File: config.mk
export PLATFORM = ihp-sg13g2
export DESIGN_NAME = aes_ctr_keystream_engine
export DESIGN_NICKNAME = d
export VERILOG_FILES = /design/src/rtl/aes_ctr_pkg.sv /design/src/rtl/aes_ctr_keystream_engine_fifo.sv /design/src/rtl/aes_ctr_keystream_engine.sv
export SDC_FILE = /design/constraint.sdc
export NUM_CORES = 1
export LEC_CHECK = 0
export ABC_AREA = 0
export BUFFER_PORTS_ARGS = -buffer_cell sg13g2_buf_2
export CAP_MARGIN = 0
export CORE_MARGIN = 20
export CORE_UTILIZATION = 30
export CTS_BUF_LIST = sg13g2_buf_16
export DETAILED_ROUTE_END_ITERATION = 10
export PLACE_DENSITY_LB_ADDON = 0.2
export SLEW_MARGIN = 25
export SYNTH_ARGS = -nofsm -noshare
export SYNTH_HDL_FRONTEND = slang
export SYNTH_SLANG_ARGS = --single-unit
File: constraint.sdc
create_clock -name clk -period 1.75 [get_ports clk]
set_clock_uncertainty 0.2 [all_clocks]
set_input_delay 0.175 -clock clk [delete_from_list [all_inputs] [get_ports clk]]
set_output_delay 0.175 -clock clk [all_outputs]
set_load 0.05 [all_outputs]
File: src/rtl/aes_ctr_pkg.sv
// Shared types, status bit positions and the counter-increment helper for the CTR keystream engine.
package aes_ctr_pkg;

  typedef enum logic [1:0] {IDLE, RUN, FLUSH} state_t;

  localparam int ST_RUN      = 0;
  localparam int ST_FLUSHING = 1;
  localparam int ST_WRAP     = 2;
  localparam int ST_EMPTY    = 3;
  localparam int ST_CNT_LSB  = 8;
  localparam int ST_BLK_LSB  = 16;

  // Widest block the helper handles; callers zero-extend and truncate around it.
  localparam int CTR_MAX_W = 512;

  function automatic logic [CTR_MAX_W-1:0] ctr_inc(input logic [CTR_MAX_W-1:0] blk,
                                                   input int ctr_w);
    logic [CTR_MAX_W-1:0] one, mask;
    one  = CTR_MAX_W'(1);
    mask = (one << ctr_w) - one;
    return (blk & ~mask) | ((blk + one) & mask);
  endfunction

endpackage

File: src/rtl/aes_ctr_keystream_engine_fifo.sv
// ctr_keystream_fifo: synchronous keystream prefetch FIFO, power-of-two depth, with a flush input.
module ctr_keystream_fifo #(
  parameter int W     = 128,
  parameter int DEPTH = 4,
  localparam int AW   = $clog2(DEPTH)
) (
  input  logic          clk,
  input  logic          rst,
  input  logic          clr,
  input  logic          push,
  input  logic [W-1:0]  push_data,
  input  logic          pop,
  output logic [W-1:0]  head,
  output logic [AW:0]   count,
  output logic          full,
  output logic          empty
);

  logic [W-1:0]  mem [DEPTH];
  logic [AW-1:0] wr_ptr, rd_ptr;

  always_ff @(posedge clk) begin
    if (push) mem[wr_ptr] <= push_data;
  end

  // Flush wins over a simultaneous push/pop: everything queued is stale.
  always_ff @(posedge clk) begin
    if (rst || clr) begin
      wr_ptr <= '0;
      rd_ptr <= '0;
      count  <= '0;
    end else begin
      if (push) wr_ptr <= wr_ptr + AW'(1);
      if (pop)  rd_ptr <= rd_ptr + AW'(1);
      count <= count + (AW+1)'(push) - (AW+1)'(pop);
    end
  end

  assign head  = mem[rd_ptr];
  assign full  = (count == (AW+1)'(DEPTH));
  assign empty = (count == '0);

endmodule

File: src/rtl/aes_ctr_keystream_engine.sv
// CTR-mode front end: issues counter blocks to a pipelined cipher core, prefetches keystream, XORs the stream.
// Optional byte-enable path under AES_CTR_TKEEP_EN.
module aes_ctr_keystream_engine
  import aes_ctr_pkg::*;
#(
  parameter int DATA_W     = 128,
  parameter int CTR_W      = 32,
  parameter int FIFO_DEPTH = 4
) (
  input  logic              clk,
  input  logic              rst,
  input  logic              cfg_load,
  input  logic [DATA_W-1:0] cfg_iv,
  output logic [31:0]       status_register,
  output logic              core_req_valid,
  input  logic              core_req_ready,
  output logic [DATA_W-1:0] core_req_block,
  input  logic              core_rsp_valid,
  input  logic [DATA_W-1:0] core_rsp_block,
  output logic              s_axis_tready,
  input  logic              s_axis_tvalid,
  input  logic              s_axis_tlast,
  input  logic [DATA_W-1:0] s_axis_tdata,
`ifdef AES_CTR_TKEEP_EN
  input  logic [DATA_W/8-1:0] s_axis_tkeep,
  output logic [DATA_W/8-1:0] m_axis_tkeep,
`endif
  input  logic              m_axis_tready,
  output logic              m_axis_tvalid,
  output logic              m_axis_tlast,
  output logic [DATA_W-1:0] m_axis_tdata
);

  localparam int CW = $clog2(FIFO_DEPTH) + 1;

  state_t            state;
  logic [DATA_W-1:0] ctr_q, ctr_next, ks_head, xored;
  logic [CW-1:0]     outstanding, outstanding_nx, discard, fifo_count;
  logic [CW:0]       occ;
  logic              fifo_empty, fifo_full, fifo_push, wrap_q;
  logic              req_hs, s_hs, m_hs;
  logic [15:0]       blocks_out;
  logic [31:0]       status_nx;

  assign req_hs = core_req_valid & core_req_ready;
  assign s_hs   = s_axis_tvalid & s_axis_tready;
  assign m_hs   = m_axis_tvalid & m_axis_tready;

  // Every block ever requested is either in the core, in the FIFO, or consumed.
  assign occ            = {1'b0, fifo_count} + {1'b0, outstanding};
  assign core_req_valid = (state == RUN) && (occ < (CW+1)'(FIFO_DEPTH));
  assign core_req_block = ctr_q;
  assign s_axis_tready  = (state == RUN) && !fifo_empty && (!m_axis_tvalid || m_axis_tready);

  assign ctr_next       = DATA_W'(ctr_inc(CTR_MAX_W'(ctr_q), CTR_W));
  assign outstanding_nx = outstanding + CW'(req_hs) - CW'(core_rsp_valid);
  assign fifo_push      = core_rsp_valid && (state == RUN) && !cfg_load;

  ctr_keystream_fifo #(.W(DATA_W), .DEPTH(FIFO_DEPTH)) u_fifo (
    .clk       (clk),
    .rst       (rst),
    .clr       (cfg_load),
    .push      (fifo_push),
    .push_data (core_rsp_block),
    .pop       (s_hs),
    .head      (ks_head),
    .count     (fifo_count),
    .full      (fifo_full),
    .empty     (fifo_empty)
  );

  // On reload every block still inside the core belongs to the old IV and must be dropped.
  always_ff @(posedge clk) begin
    if (rst) begin
      state       <= IDLE;
      ctr_q       <= '0;
      outstanding <= '0;
      discard     <= '0;
      wrap_q      <= 1'b0;
    end else begin
      outstanding <= outstanding_nx;
      if (cfg_load) begin
        ctr_q   <= cfg_iv;
        wrap_q  <= 1'b0;
        discard <= outstanding_nx;
        state   <= (outstanding_nx != '0) ? FLUSH : RUN;
      end else begin
        if (req_hs) begin
          ctr_q <= ctr_next;
          if (&ctr_q[CTR_W-1:0]) wrap_q <= 1'b1;
        end
        if (state == FLUSH && core_rsp_valid) begin
          discard <= discard - CW'(1);
          if (discard == CW'(1)) state <= RUN;
        end
      end
    end
  end

`ifdef AES_CTR_TKEEP_EN
  for (genvar b = 0; b < DATA_W/8; b++) begin : g_keep
    assign xored[b*8 +: 8] = s_axis_tkeep[b] ? (s_axis_tdata[b*8 +: 8] ^ ks_head[b*8 +: 8]) : 8'h00;
  end
`else
  assign xored = s_axis_tdata ^ ks_head;
`endif

  always_comb begin
    status_nx                     = '0;
    status_nx[ST_RUN]             = (state == RUN);
    status_nx[ST_FLUSHING]        = (state == FLUSH);
    status_nx[ST_WRAP]            = wrap_q;
    status_nx[ST_EMPTY]           = fifo_empty;
    status_nx[ST_CNT_LSB +: 8]    = 8'(fifo_count);
    status_nx[ST_BLK_LSB +: 16]   = blocks_out;
  end

  always_ff @(posedge clk) begin
    if (rst) begin
      m_axis_tvalid   <= 1'b0;
      m_axis_tlast    <= 1'b0;
      m_axis_tdata    <= '0;
`ifdef AES_CTR_TKEEP_EN
      m_axis_tkeep    <= '0;
`endif
      blocks_out      <= '0;
      status_register <= '0;
    end else begin
      if (s_hs) begin
        m_axis_tvalid <= 1'b1;
        m_axis_tlast  <= s_axis_tlast;
        m_axis_tdata  <= xored;
`ifdef AES_CTR_TKEEP_EN
        m_axis_tkeep  <= s_axis_tkeep;
`endif
      end else if (m_axis_tready) begin
        m_axis_tvalid <= 1'b0;
      end
      blocks_out      <= blocks_out + 16'(m_hs);
      status_register <= status_nx;
    end
  end

  always_ff @(posedge clk) begin
    if (!rst) assert (!(fifo_push && fifo_full));
  end

endmodule

* Yosys cells after proc, flatten, opt, wreduce, memory -nomap -nowiden
Memories as Yosys holds them, arrays and structs flattened. A register that Yosys moved wholly into a read port is not among the register bits.
Index checks and enable logic that the tools add are counted.
W data, S select, Z words.
** Storage, ports and cells
- Bits in latches :: 0
- Word-level logic and storage cells :: 68
- Bits in writable memories :: 512
- Output and inout port bits :: 292
- Memory bits (read-only) :: 0
- Bits in registers :: 322
- Bits of input ports :: 392
- Memories kept :: 1
** Operators by class
- Equality and inequality tests :: 3
- Muxes and demuxes :: 14
- Bitwise gates (word level) :: 5
- $add $sub $neg :: 10
- Reduce and logical (&&, ||, !) cells :: 20
- Multiply operators :: 0
- Divide/modulo/power cells :: 0
- Magnitude comparators :: 1
- Shifts and indexed selects :: 0
** Memories
- u_fifo.mem :: words 4, bits a word 128, read ports 1, clocked after Yosys merged registers in 1, write ports 1, RTL line aes_ctr_keystream_engine_fifo.sv:19 : logic [W-1:0] mem [DEPTH];
** Operators by type and width (count)
- $mux W128 :: 2
- $or A128 B32 Y128 :: 1
- $xor A128 B128 Y128 :: 1
- $reduce_and A33 Y1 :: 1
- $add A32 B1 Y32 const B :: 1
- $add A16 B1 Y16 :: 1
- $mux W2 :: 6
- $reduce_bool A2 Y1 :: 4
- $add A3 B1 Y3 :: 2
- $logic_and A1 B1 Y1 :: 6
- $mux W3 :: 2
- $sub A3 B1 Y3 :: 2
- $add A2 B1 Y2 const B :: 2
- $add A3 B3 Y4 :: 1
- $lt A4 B3 Y1 const B :: 1
- $mux W1 :: 4
- $and A1 B1 Y1 :: 3
- $eq A3 B1 Y1 const B :: 1
- $logic_not A1 Y1 :: 3
- $logic_not A3 Y1 :: 1
- $reduce_bool A3 Y1 :: 1
- $sub A3 B1 Y3 const B :: 1
- $eq A2 B1 Y1 const B :: 1
- $eq A2 B2 Y1 const B :: 1
- 3 further kinds :: 4

* Longest topological paths before layout
Gate-level depths: netlist of run 1.
- Depth after elaboration :: 9
- Gate-level depth with buffers :: 10
- Depth with buffers taken out :: 5

* Cells and area by module
A second synthesis of run 1 with hierarchy kept.
** Unflattened totals
- Cell total of the unflattened synthesis :: 2886
- Area total of the unflattened synthesis :: 69807.2 µm²
** Modules (own cells, without submodules)
- ctr_keystream_fifo :: seq. area each 25523.2 µm², area each 42966.8 µm², cells an instance 1295, instances 1
- aes_ctr_keystream_engine :: seq. area each 14990.6 µm², area each 26840.4 µm², cells an instance 1591, instances 1

* Worst setup path before layout of run 1
No wires, ideal clock.
- Kind :: reg2reg
- Start :: register m_axis_tvalid
- End :: register u_fifo.count[0]
- Buffers on the path :: 1
- Cell stages (with the launch flop) :: 7
- Period minus slack after synthesis :: 1.702 ns
- Arrival time :: 1.380 ns
- Setup time :: 0.122 ns
- Data required time :: 1.428 ns
- Path slack :: 0.048 ns
- Cell sequence :: dfrbpq_1 buf_8 nor2b_1 nor3_1 nand2_1 xnor2_1 nor2_1
** Between the ends
- Longest elaborated chain between the ends :: 5
** Ends and longest elaborated chain
- start: declaration :: RTL line aes_ctr_keystream_engine.sv:29 : output logic m_axis_tvalid,
- start signal: assignment :: RTL line aes_ctr_keystream_engine.sv:120 : m_axis_tvalid <= 1'b0;
- start signal: assignment :: RTL line aes_ctr_keystream_engine.sv:130 : m_axis_tvalid <= 1'b1;
- start signal: assignment :: RTL line aes_ctr_keystream_engine.sv:137 : m_axis_tvalid <= 1'b0;
- $logic_not A1 Y1 :: RTL line aes_ctr_keystream_engine.sv:53 : assign s_axis_tready = (state == RUN) && !fifo_empty && (!m_axis_tvalid || m_axis_tready);
- $logic_or A1 B1 Y1 :: RTL line aes_ctr_keystream_engine.sv:53
- $logic_and A1 B1 Y1 :: RTL line aes_ctr_keystream_engine.sv:53
- via s_axis_tready :: RTL line aes_ctr_keystream_engine.sv:20 : output logic s_axis_tready,
- $and A1 B1 Y1 :: RTL line aes_ctr_keystream_engine.sv:46 : assign s_hs = s_axis_tvalid & s_axis_tready;
- $sub A3 B1 Y3 :: RTL line aes_ctr_keystream_engine_fifo.sv:35 : count <= count + (AW+1)'(push) - (AW+1)'(pop);
- end signal: assignment :: RTL line aes_ctr_keystream_engine_fifo.sv:35
- end: declaration :: RTL line aes_ctr_keystream_engine_fifo.sv:14 : output logic [AW:0] count,
The timed path passes the listed nets, and every way through them passes these cells.
A chain may end at the register's enable or synchronous reset.

* Worst setup path after layout of run 1
- Start :: register ctr_q[8], in the netlist core_req_block[8]
- End :: register ctr_q[25], in the netlist core_req_block[25]
** Between the ends
- Longest elaborated chain between the ends :: 4
** Ends and longest elaborated chain
- start: declaration :: RTL line aes_ctr_keystream_engine.sv:37 : logic [DATA_W-1:0] ctr_q, ctr_next, ks_head, xored;
- start signal: assignment :: RTL line aes_ctr_keystream_engine.sv:83 : ctr_q <= cfg_iv;
- start signal: assignment :: RTL line aes_ctr_keystream_engine.sv:89 : ctr_q <= ctr_next;
- $add A32 B1 Y32 :: RTL line aes_ctr_pkg.sv:21 : return (blk & ~mask) | ((blk + one) & mask);
- $or A128 B32 Y128 :: RTL line aes_ctr_pkg.sv:21
- $mux W128 :: RTL line aes_ctr_keystream_engine.sv:88 : if (req_hs) begin
- $mux W128 :: RTL line aes_ctr_keystream_engine.sv:82 : if (cfg_load) begin
No other way between the ends. The select of a mux whose other input is x is not followed.

==> results of run 1 <==
## stage by stage
step	setup TNS [ns]	util	instances	hold WS [ns]	setup slack, ns
6_report	0	0.4167	5103	0.08705	0.06528
5_1_grt	-0.05338	0.4167	5103	0.03243	-0.04287
4_1_cts	0	0.4164	5098	0.01779	0.006851
3_5_place_dp	-35.94	0.3613	4559	0.08338	-0.3523
3_3_place_gp	-41.68	0.3613	4559	0.07879	-0.3920
2_1_floorplan	0	-	3753	0.06645	0.04755
## flip-flops by register name, summed over array words and instances (netlist names), 3 cells and up, named ones only
| name | count |
|---|---|
| outstanding | 3 |
| m_axis_tdata | 128 |
| blocks_out | 16 |
| status_register | 23 |
| discard | 3 |
| u_fifo.mem | 512 |
| core_req_block | 128 |
| u_fifo.count | 3 |
## layer usage
metal   routed length [microns]  vias up  share of wire
Metal3                    84690      170           0.51
Metal4                      870       10         0.0053
Metal5                      160        -        0.00097
Metal2                    78940    11966           0.48
Metal1                        -    14503              -
## where the power goes
group | internal [W] | switching, W
clock network | 0.0108 | 0.00579
registers | 0.0274 | 0.000467
logic | 0.00273 | 0.00216
total | 0.0409 | 0.00842
## final cells by class
type	instances	area [sq um]
Sequential cell	827	40520
Multi-Input combinational cell	1816	25360
Inverter	21	114.3
Timing Repair Buffer	1473	17400
Clock buffer	130	5897
Tie cell	836	6067
Fill cell	13501	133500
## placed cells by master, fill, tap and decap left out, types with 2 or more instances in the layout
cell / netlist / routed
nand3_1: 16 / 16
buf_4: 53 / 40
tielo: 1 / 9
buf_2: 47 / 737
xor2_1: 11 / 11
a21oi_1: 132 / 132
nand2_2: 2 / 2
nand4_1: 18 / 18
dlygate4sd3_1: 0 / 408
nand2b_1: 7 / 7
a21oi_2: 2 / 2
dfrbpq_2: 0 / 2
or4_1: 4 / 4
nand2_1: 346 / 346
nor2_2: 2 / 2
nor4_1: 21 / 19
nor2b_2: 1 / 2
and4_1: 18 / 18
tiehi: 1 / 827
nor2b_1: 23 / 22
nor3_1: 24 / 24
buf_8: 62 / 80
nand3b_1: 2 / 2
mux4_1: 128 / 128
nor4_2: 14 / 16
buf_16: 1 / 132
nor3_2: 2 / 2
nor2_1: 178 / 178
o21ai_1: 156 / 156
mux2_1: 519 / 519
and2_1: 3 / 3
dfrbpq_1: 827 / 825
and3_1: 8 / 8
inv_1: 21 / 21
or2_1: 12 / 12
xnor2_1: 155 / 155
a21o_1: 7 / 7
buf_1: 90 / 206
## final timing paths
path / slack [ns] / to / from
worst max register to register: 0.07 / core_req_block[25] / core_req_block[8]
worst min-delay path: 0.09 / status_register[2] / wrap_q
worst max-delay path: 0.07 / core_req_block[25] / core_req_block[8]
worst min register to register: 0.09 / status_register[2] / wrap_q
## worst max-delay path, cell delays in order, from the launching register on
cell      delay (ns)
dfrbpq_1        0.21
nand4_1         0.17
or4_1           0.27
buf_1           0.10
nor3_2          0.21
buf_1           0.16
a21o_1          0.12
and4_1          0.14
## cell families (layout without fill, tap and decap cells)
kind of cell / after synthesis / in the layout / synth area share
DFF: 827 / 827 / 0.5843
and+or+nand+nor: 705 / 705 / 0.08494
muxes: 647 / 647 / 0.2061
AOI/OAI and AO/OA: 298 / 298 / 0.03959
buffers and inverters: 274 / 1624 / 0.05006
xor gates and xnor gates: 166 / 166 / 0.03475
other: 2 / 836 / 0.0002093
## what timing repair did
| action | CTS | global route |
|---|---|---|
| setup buffers | 1 | 5 |
| hold endpoints to repair | 795 | 0 |
| resized for setup | 5 | 5 |
| endpoints found under the setup margin | 129 | 227 |
| hold buffers | 408 | 0 |
| pin swaps | 2 | 5 |
==> out/metrics.yaml, run 1 <==
clock_tree:
  path_clk_slew_ns: 0.03
  clock_sinks: 827
  htreeDepth: 4
  root_buffer: "buf_16"
  cts_tree: "built"
  cts_max_path_buffers: 3
  clock_latency_ns: 0.37
  cts-buffers-inserted: 121
synthesis:
  avgSynthCellArea_sq_um: 23.75
  yosys.cell_types.count: 41
  yosys_warnings: 1
  synth_seq_cells: 827
  synth_common_cells: "dfrbpq_1, mux2_1, nand2_1, nor2_1, o21ai_1"
  ys_seq_area_frac: 0.5843
  netlist_top_cells_area: "dfrbpq_1, mux2_1, mux4_1"
  yosys_most_used_dff: "dfrbpq_1"
  synth_top_area_frac: 0.5843
  yosysMostFrequentCell: "dfrbpq_1"
  yosysTopAreaCell: "dfrbpq_1"
  syn_area_sq_mm: 0.06934
  syn_inst: 2919
global_route:
  grt_busiest_layer: "Metal2"
  grt.overflow.total: 0
  grt_pass1_wl_mm: 236.6
  grt_use_metal4: 0.00001518
  grt_pass1_vias: 29783
  antenna_found_initial: 4
  use_metal2: 0.1637
  metal3_usage: 0.1432
  track_usage: 0.07647
  grt_max_degree: 17
routing:
  drt-total-wl_mm: 164.7
  ant_nets: 0
  drc: 0
  first_pass_iters: 5
  wl_per_cell_microns: 32.27
  drt_iter0_drc: 798
  viasPerCell: 5.222
  vias: 26649
critical_path:
  crit_arrival_ns: 1.74
  cp-start-kind: "flop"
  r2r_cells: 7
  crit_fanout: 6
  end_kind: "flop"
  crit_type: "reg -> reg"
  required_ns: 1.80
sta:
  max_clock_freq_ghz: 0.5936
  rsz0062_at_grt: "yes"
  final-hold-violation-count: 0
  finalCriticalPeriod_ns: 1.685
  fin_crit_sh: 0.9627
  maxSlewViolCount: 0
  setup_viol: 0
  tightest_slew_ns: 0.3303
  drv_fanout: 1
  slew_headroom: 0.8683
final_layout:
  finalNetCount: 5488
  area_growth_pct: 37.53
  final_area_sq_mm: 0.09536
  drive_gt1_frac: 0.1999
  n_antenna_cell: 0
pwr:
  p_per_area_mw_per_mm2: 517.7
  vdd_drop_max_uv: 17920
  total_power_w: 0.04936
  leakage_nw: 9050
run_status:
  violations: "fanout limit"
  status: "complete, but fails checks"
floorplan:
  rows: 126
  n_tap_cell: 0
  core_area_sq_mm: 0.2288
  io-pin-count: 684
  die_y_microns: 520.8
  start_util: 0.3030
  die_area_sq_mm: 0.2712
  die_x_microns: 520.8
placed_design:
  dpl.hpwl_mm: 127.9
  dpl_cell_area_sq_mm: 0.08269
  port_buffers: 674
  gp_congestion: 0.5943
job:
  drv_cap: 0
hold_path:
  min_path_type: "reg -> reg"
  min_delay_path_depth: 2
Note: power is estimated with default switching activity, not from simulation.
==> inputs of run 2 (changes only) <==
--- a/config.mk
+++ b/config.mk
@@ -13,6 +13,8 @@
 export CTS_BUF_LIST = sg13g2_buf_16
 export DETAILED_ROUTE_END_ITERATION = 10
 export PLACE_DENSITY_LB_ADDON = 0.2
+export SETUP_SLACK_MARGIN = 0.3
+export SKIP_LAST_GASP = 1
 export SLEW_MARGIN = 25
 export SYNTH_ARGS = -nofsm -noshare
 export SYNTH_HDL_FRONTEND = slang
==> constraint.sdc (replaced) <==
create_clock -name clk -period 1.73 [get_ports clk]
set_clock_uncertainty 0.2 [all_clocks]
set_input_delay 0.173 -clock clk [delete_from_list [all_inputs] [get_ports clk]]
set_output_delay 0.173 -clock clk [all_outputs]
set_load 0.05 [all_outputs]
==> out/metrics.yaml, run 2 (synthesis gave the netlist of run 1 again) <==
run_status:
  status: "complete, but fails checks"  # unchanged
  violations: "fanout limit"  # unchanged
global_route:
  grt_pass1_vias: 29921  # was 29.78k
  grt_pass1_wl_mm: 237.3  # was 236.6 mm
  track_usage: 0.07626  # was 0.07647
  antenna_found_initial: 1  # was 4
  grt.overflow.total: 0  # unchanged
  grt_max_degree: 17  # unchanged
critical_path:
  end_kind: "flop"  # unchanged
  crit_arrival_ns: 1.62  # was 1.74 ns
  crit_fanout: 4  # was 6
  critPathTopFamily: "buffers and inverters"  # was simple AND/OR/NAND/NOR gates
  required_ns: 1.76  # was 1.80 ns
  reg2reg_from: "state[1]"  # was core_req_block[8]
  cp-start-kind: "flop"  # unchanged
  path_cells: "nand2b_2, buf_1, nor4_2, buf_2, buf_8, buf_8, buf_8, buf_8, buf_16, buf_16, nand2_2, xor2_1, nor2_2"  # was nand4_1, or4_1, buf_1, nor3_2, buf_1, a21o_1, and4_1
  cp_slowest_cell: "dfrbpq_1"  # was or4_1
  slowest_delay_ns: 0.17  # was 0.27 ns
  crit_start: "state[1]"  # was core_req_block[8]
  cp.buffers_inverters: 8  # was 2
  crit_type: "reg -> reg"  # unchanged
  worst_path_most_repeated_cell: "buf_8"  # was buf_1
clock_tree:
  clock_latency_ns: 0.36  # was 0.37 ns
  path_clk_slew_ns: 0.03  # about the same
  htreeDepth: 4  # unchanged
  cts_max_path_buffers: 3  # unchanged
  clock_sinks: 827  # unchanged
  cts_tree: "built"  # unchanged
  cts-buffers-inserted: 121  # unchanged
  root_buffer: "buf_16"  # unchanged
floorplan:
  rows: 126  # unchanged
  start_util: 0.3030  # unchanged
  io-pin-count: 684  # unchanged
  core_area_sq_mm: 0.2288  # unchanged
  die_area_sq_mm: 0.2712  # unchanged
  n_tap_cell: 0  # unchanged
  die_y_microns: 520.8  # unchanged
  die_x_microns: 520.8  # unchanged
sta:
  tightest_slew_ns: 0.2837  # was 0.3303 ns
  slew_headroom: 0.8868  # was 0.8683
  rsz0062_at_grt: "yes"  # unchanged
  finalCriticalPeriod_ns: 1.584  # was 1.685 ns
  maxSlewViolCount: 0  # unchanged
  setup_viol: 0  # unchanged
  drv_fanout: 1  # unchanged
  final-hold-violation-count: 0  # unchanged
  finalSetupTns_ns: 0  # unchanged
  max_clock_freq_ghz: 0.6314  # was 0.5936 GHz
  fin_crit_sh: 0.9154  # was 0.9627
final_layout:
  area_growth_pct: 46.68  # was 37.53%
  final_cell_mix: "tiehi, dfrbpq_1, buf_2"  # unchanged
  mostFrequentLayoutCell: "tiehi"  # unchanged
  drive_gt1_frac: 0.2592  # was 0.1999
  largest_reg_flops: 512  # unchanged
  finalNetCount: 5608  # was 5,488
  fill_cells: 13006  # was 13.50k
  top_register: "u_fifo.mem"  # unchanged
routing:
  ant_nets: 0  # unchanged
  drt_iter0_drc: 687  # was 798
  dr_wl_metal4_microns: 639  # was 870 microns
  vias: 26970  # was 26.65k
  drt-metal2-wl_mm: 79.15  # was 78.94 mm
  first_pass_iters: 4  # was 5
  drc: 0  # unchanged
  wl_per_cell_microns: 31.77  # was 32.27 microns
  drt-total-wl_mm: 166.0  # was 164.7 mm
  viasPerCell: 5.162  # was 5.222
  wl_metal3_mm: 85.98  # was 84.69 mm
placed_design:
  dpl.hpwl_mm: 125.5  # was 127.9 mm
  port_buffers: 674  # unchanged
  gp_congestion: 0.5914  # was 0.5943
pwr:
  vdd_drop_max_uv: 10190  # was 17,920 uV
  p_per_area_mw_per_mm2: 493.9  # was 517.7 mW/mm^2
  leakage_nw: 8848  # was 9050 nW
  total_power_w: 0.05023  # was 0.04936 W
job:
  drv_cap: 0  # unchanged
hold_path:
  hp-start: "blocks_out[15]"  # was wrap_q
  min_path_type: "reg -> reg"  # unchanged
run 2: changes by cell type in the layout (fill, tap and decap cells not counted), sizes merged:
cell	previous run	this run
antennanp	0	2
buf	1195	1325
dlygate4sd3	408	398
run 2: per-stage QoR:
| step | instance area [sq um] | worst slack (ns) | cells | hold WS [ns] | util |
|---|---|---|---|---|---|
| finish | 101700 | 0.1463 | 5225 | 0.08053 | 0.4444 |
| global route | 101700 | 0.04666 | 5224 | 0.03396 | 0.4444 |
| global placement | 82690 | -0.1729 | 4555 | 0.07232 | 0.3613 |
| floorplan | 75610 | 0.1775 | 3753 | 0.06645 | - |
| CTS | 99290 | 0.06179 | 5146 | 0.02520 | 0.4339 |
| detailed placement | 82710 | -0.1783 | 4557 | 0.07538 | 0.3614 |
run 2: metal layers:
| layer | part of all wire | global-route usage |
|---|---|---|
| Metal5 | 0.0015 | 0.0004088 |
| Metal4 | 0.0038 | 0.0002429 |
| Metal3 | 0.52 | 0.1454 |
| Metal2 | 0.48 | 0.1595 |
run 2: what timing repair did:
item | in CTS | in global routing
resized for setup | 409 | 188
setup buffers | 61 | 77
endpoints found under the hold margin | 786 | 0
hold buffers | 398 | 0
setup endpoints to repair | 612 | 643
pin swaps | 39 | 69
run 2: where the power goes:
group          internal, W  switching, W
clock network       0.0109       0.00591
logic              0.00284       0.00232
registers           0.0278      0.000486
total               0.0415       0.00872
run 2: worst paths after layout:
check / endpoint / slack, ns / cells past startpoint
min reg2reg: status_register[31] / 0.08 / 1
max reg2reg: u_fifo.rd_ptr[1] / 0.15 / 13
min: status_register[31] / 0.08 / 1
max: u_fifo.rd_ptr[1] / 0.15 / 13
run 2: layout make-up:
cell class                 instances  area, sq um  share of cell area
sequential                       827        40570              0.3989
multi-input combinational       1816        26150              0.2571
timing repair buffer            1593        22900              0.2251
tie                              836         6067             0.05966
clock buffer                     130         5897             0.05798
inverter                          21        114.3            0.001124
antenna                            2        10.89           0.0001070
==> inputs of run 3 (changes only) <==
--- a/config.mk
+++ b/config.mk
@@ -13,7 +13,6 @@
 export CTS_BUF_LIST = sg13g2_buf_16
 export DETAILED_ROUTE_END_ITERATION = 10
 export PLACE_DENSITY_LB_ADDON = 0.2
-export SETUP_SLACK_MARGIN = 0.3
 export SKIP_LAST_GASP = 1
 export SLEW_MARGIN = 25
 export SYNTH_ARGS = -nofsm -noshare
==> out/metrics.yaml, run 3 (synthesis gave the netlist of run 1 again) <==
sta:
  max_clock_freq_ghz: 0.5989  # was 0.6314 GHz
  fin_crit_sh: 0.9652  # was 0.9154
  final-hold-violation-count: 0  # unchanged
  setup_viol: 0  # unchanged
  drv_fanout: 1  # unchanged
  finalCriticalPeriod_ns: 1.670  # was 1.584 ns
  maxSlewViolCount: 0  # unchanged
  tightest_slew_ns: 0.2862  # was 0.2837 ns
  slew_headroom: 0.8859  # was 0.8868
  rsz0062_at_grt: "yes"  # unchanged
  postLayoutSetupSlackWorst_ns: 0.06028  # was 0.1463 ns
routing:
  drt-metal2-wl_mm: 78.45  # was 79.15 mm
  drt-total-wl_mm: 164.6  # was 166.0 mm
  drc: 0  # unchanged
  first_pass_iters: 4  # unchanged
  wl_per_cell_microns: 32.03  # was 31.77 microns
  drt_iter0_drc: 857  # was 687
  vias: 26871  # was 26.97k
  viasPerCell: 5.228  # was 5.162
  ant_nets: 0  # unchanged
  wl_metal3_mm: 85.23  # was 85.98 mm
  dr_wl_metal4_microns: 766  # was 639 microns
clock_tree:
  root_buffer: "buf_16"  # unchanged
  cts_tree: "built"  # unchanged
  clock_sinks: 827  # unchanged
  htreeDepth: 4  # unchanged
  path_clk_slew_ns: 0.03  # about the same
  cts-buffers-inserted: 121  # unchanged
  cts_max_path_buffers: 3  # unchanged
  clock_latency_ns: 0.37  # was 0.36 ns
pwr:
  vdd_drop_max_uv: 12100  # was 10,190 uV
  leakage_nw: 9047  # was 8848 nW
  switching_share: 0.1711  # was 0.1736
  combPwrFrac: 0.100  # was 0.103
  p_per_area_mw_per_mm2: 522.2  # was 493.9 mW/mm^2
  p_switching_w: 0.008558  # was 0.008721 W
  clkPwrFrac: 0.336  # was 0.335
  pwr-share-seq: 0.564  # was 0.562
  p_int_w: 0.04144  # was 0.04150 W
critical_path:
  crit_fanout: 6  # was 4
  path_cells: "dlygate4sd3_1, buf_2, nand2b_1, nor4_2, buf_2, buf_4, buf_2, mux2_1"  # was nand2b_2, buf_1, nor4_2, buf_2, buf_8, buf_8, buf_8, buf_8, buf_16, buf_16, nand2_2, xor2_1, nor2_2
  end_kind: "flop"  # unchanged
  worst-r2r-setup-slack_ns: 0.08  # was 0.15 ns
  cp.buffers_inverters: 5  # was 8
  critPathTopFamily: "buffers and inverters"  # unchanged
  crit_type: "in -> reg"  # was reg -> reg
  required_ns: 1.78  # was 1.76 ns
  cp-start-kind: "input pin"  # was flop
  slowest_delay_ns: 0.37  # was 0.17 ns
  crit_arrival_ns: 1.72  # was 1.62 ns
  cp_slowest_cell: "dlygate4sd3_1"  # was dfrbpq_1
  crit_start: "core_rsp_valid"  # was state[1]
  worst_path_most_repeated_cell: "buf_2"  # was buf_8
  reg2reg_from: "state[1]"  # unchanged
final_layout:
  largest_reg_flops: 512  # unchanged
  finalNetCount: 5524  # was 5,608
  drive_gt1_frac: 0.1969  # was 0.2592
  final_cell_mix: "dfrbpq_1, tiehi, buf_2"  # was tiehi, dfrbpq_1, buf_2
  area_growth_pct: 38.11  # was 46.68%
  fill_cells: 13382  # was 13.01k
  final_util: 0.4185  # was 0.4444
  multi_input_area_sq_mm: 0.02538  # was 0.02615 sq mm
  top_register: "u_fifo.mem"  # unchanged
  final_area_sq_mm: 0.09576  # was 0.1017 sq mm
  finalNonFillerCells: 5140  # was 5,225
  seqCellArea_sq_mm: 0.04051  # was 0.04057 sq mm
job:
  drv_cap: 0  # unchanged
placed_design:
  placedCellCount: 4578  # was 4,557
  pre_cts_ws_ns: -0.2919  # was -0.1783 ns
  dpl_cell_area_sq_mm: 0.08279  # was 0.08271 sq mm
  port_buffers: 674  # unchanged
  gp_congestion: 0.5950  # was 0.5914
  dpl.hpwl_mm: 128.0  # was 125.5 mm
global_route:
  grt_pass1_wl_mm: 239.0  # was 237.3 mm
  grt_max_degree: 17  # unchanged
  grt.overflow.total: 0  # unchanged
  track_usage: 0.07690  # was 0.07626
  antenna_found_initial: 5  # was 1
  grt_pass1_vias: 30107  # was 29.92k
run_status:
  status: "complete, but fails checks"  # unchanged
  violations: "fanout limit"  # unchanged
floorplan:
  core_area_sq_mm: 0.2288  # unchanged
  die_area_sq_mm: 0.2712  # unchanged
  rows: 126  # unchanged
  die_y_microns: 520.8  # unchanged
  start_util: 0.3030  # unchanged
  io-pin-count: 684  # unchanged
  n_tap_cell: 0  # unchanged
  die_x_microns: 520.8  # unchanged
hold_path:
  hp-start: "cfg_load"  # was blocks_out[15]
  min_path_type: "in -> reg"  # was reg -> reg
-- run 3: cell count changes in the layout (fill, tap and decap cells not counted), sizes merged --
cell / before / now
buf: 1325 / 1213
dlygate4sd3: 398 / 426
antennanp: 2 / 1
-- run 3: layout make-up --
type                            count  share of cell area
Antenna cell                        1          0.00005684
Clock buffer                      130             0.06158
Inverter                           21            0.001194
Multi-Input combinational cell   1816              0.2650
Sequential cell                   827              0.4231
Tie cell                          836             0.06336
Timing Repair Buffer             1509              0.1858
-- run 3: routing by layer --
layer / global-route usage / share of wire / up-vias
Metal1: - / - / 14605
Metal2: 0.1633 / 0.48 / 12078
Metal3: 0.1448 / 0.52 / 172
Metal4: 0.0002732 / 0.0047 / 16
Metal5: 0.0001115 / 0.0011 / -
-- run 3: tightest hold or removal path: stages --
cell and delay [ns]:
buf_2 0.08, inv_1 0.18, nand2_1 0.14, a21oi_2 0.04
-- run 3: timing repair --
action                     4_1_cts  5_1_grt
setup endpoints to repair      142       58
setup buffers                    1        4
resized for setup                5        5
hold endpoints to repair       789        0
pin swaps                        0        3
hold buffers                   426        0
-- run 3: per-stage QoR --
| stage | total power (W) | TNS, ns | hold WS, ns |
|---|---|---|---|
| global placement | 0.03279 | -32.89 | 0.08175 |
| CTS | 0.05037 | 0 | 0.009776 |
| finish | 0.05001 | 0 | 0.08634 |
| global route | 0.05156 | -0.2157 | 0.03338 |
| detailed placement | 0.03280 | -33.06 | 0.08649 |
| floorplan | 0.03132 | 0 | 0.06645 |
-- run 3: path summary, 6_finish.rpt --
path,to,depth (start not counted)
hold reg to reg,status_register[2],2
hold / removal,wrap_q,4
setup reg to reg,core_req_block[7],9
setup / recovery,u_fifo.mem[2][19],8
-- run 3: power groups by stage --
stage	registers [W]	logic [W]	clock network (W)
CTS	0.0282	0.00503	0.0171
finish	0.0282	0.00500	0.0168
floorplan	0.0285	0.00277	0
global route	0.0283	0.00543	0.0178
global placement	0.0284	0.00435	0
detailed placement	0.0284	0.00435	0
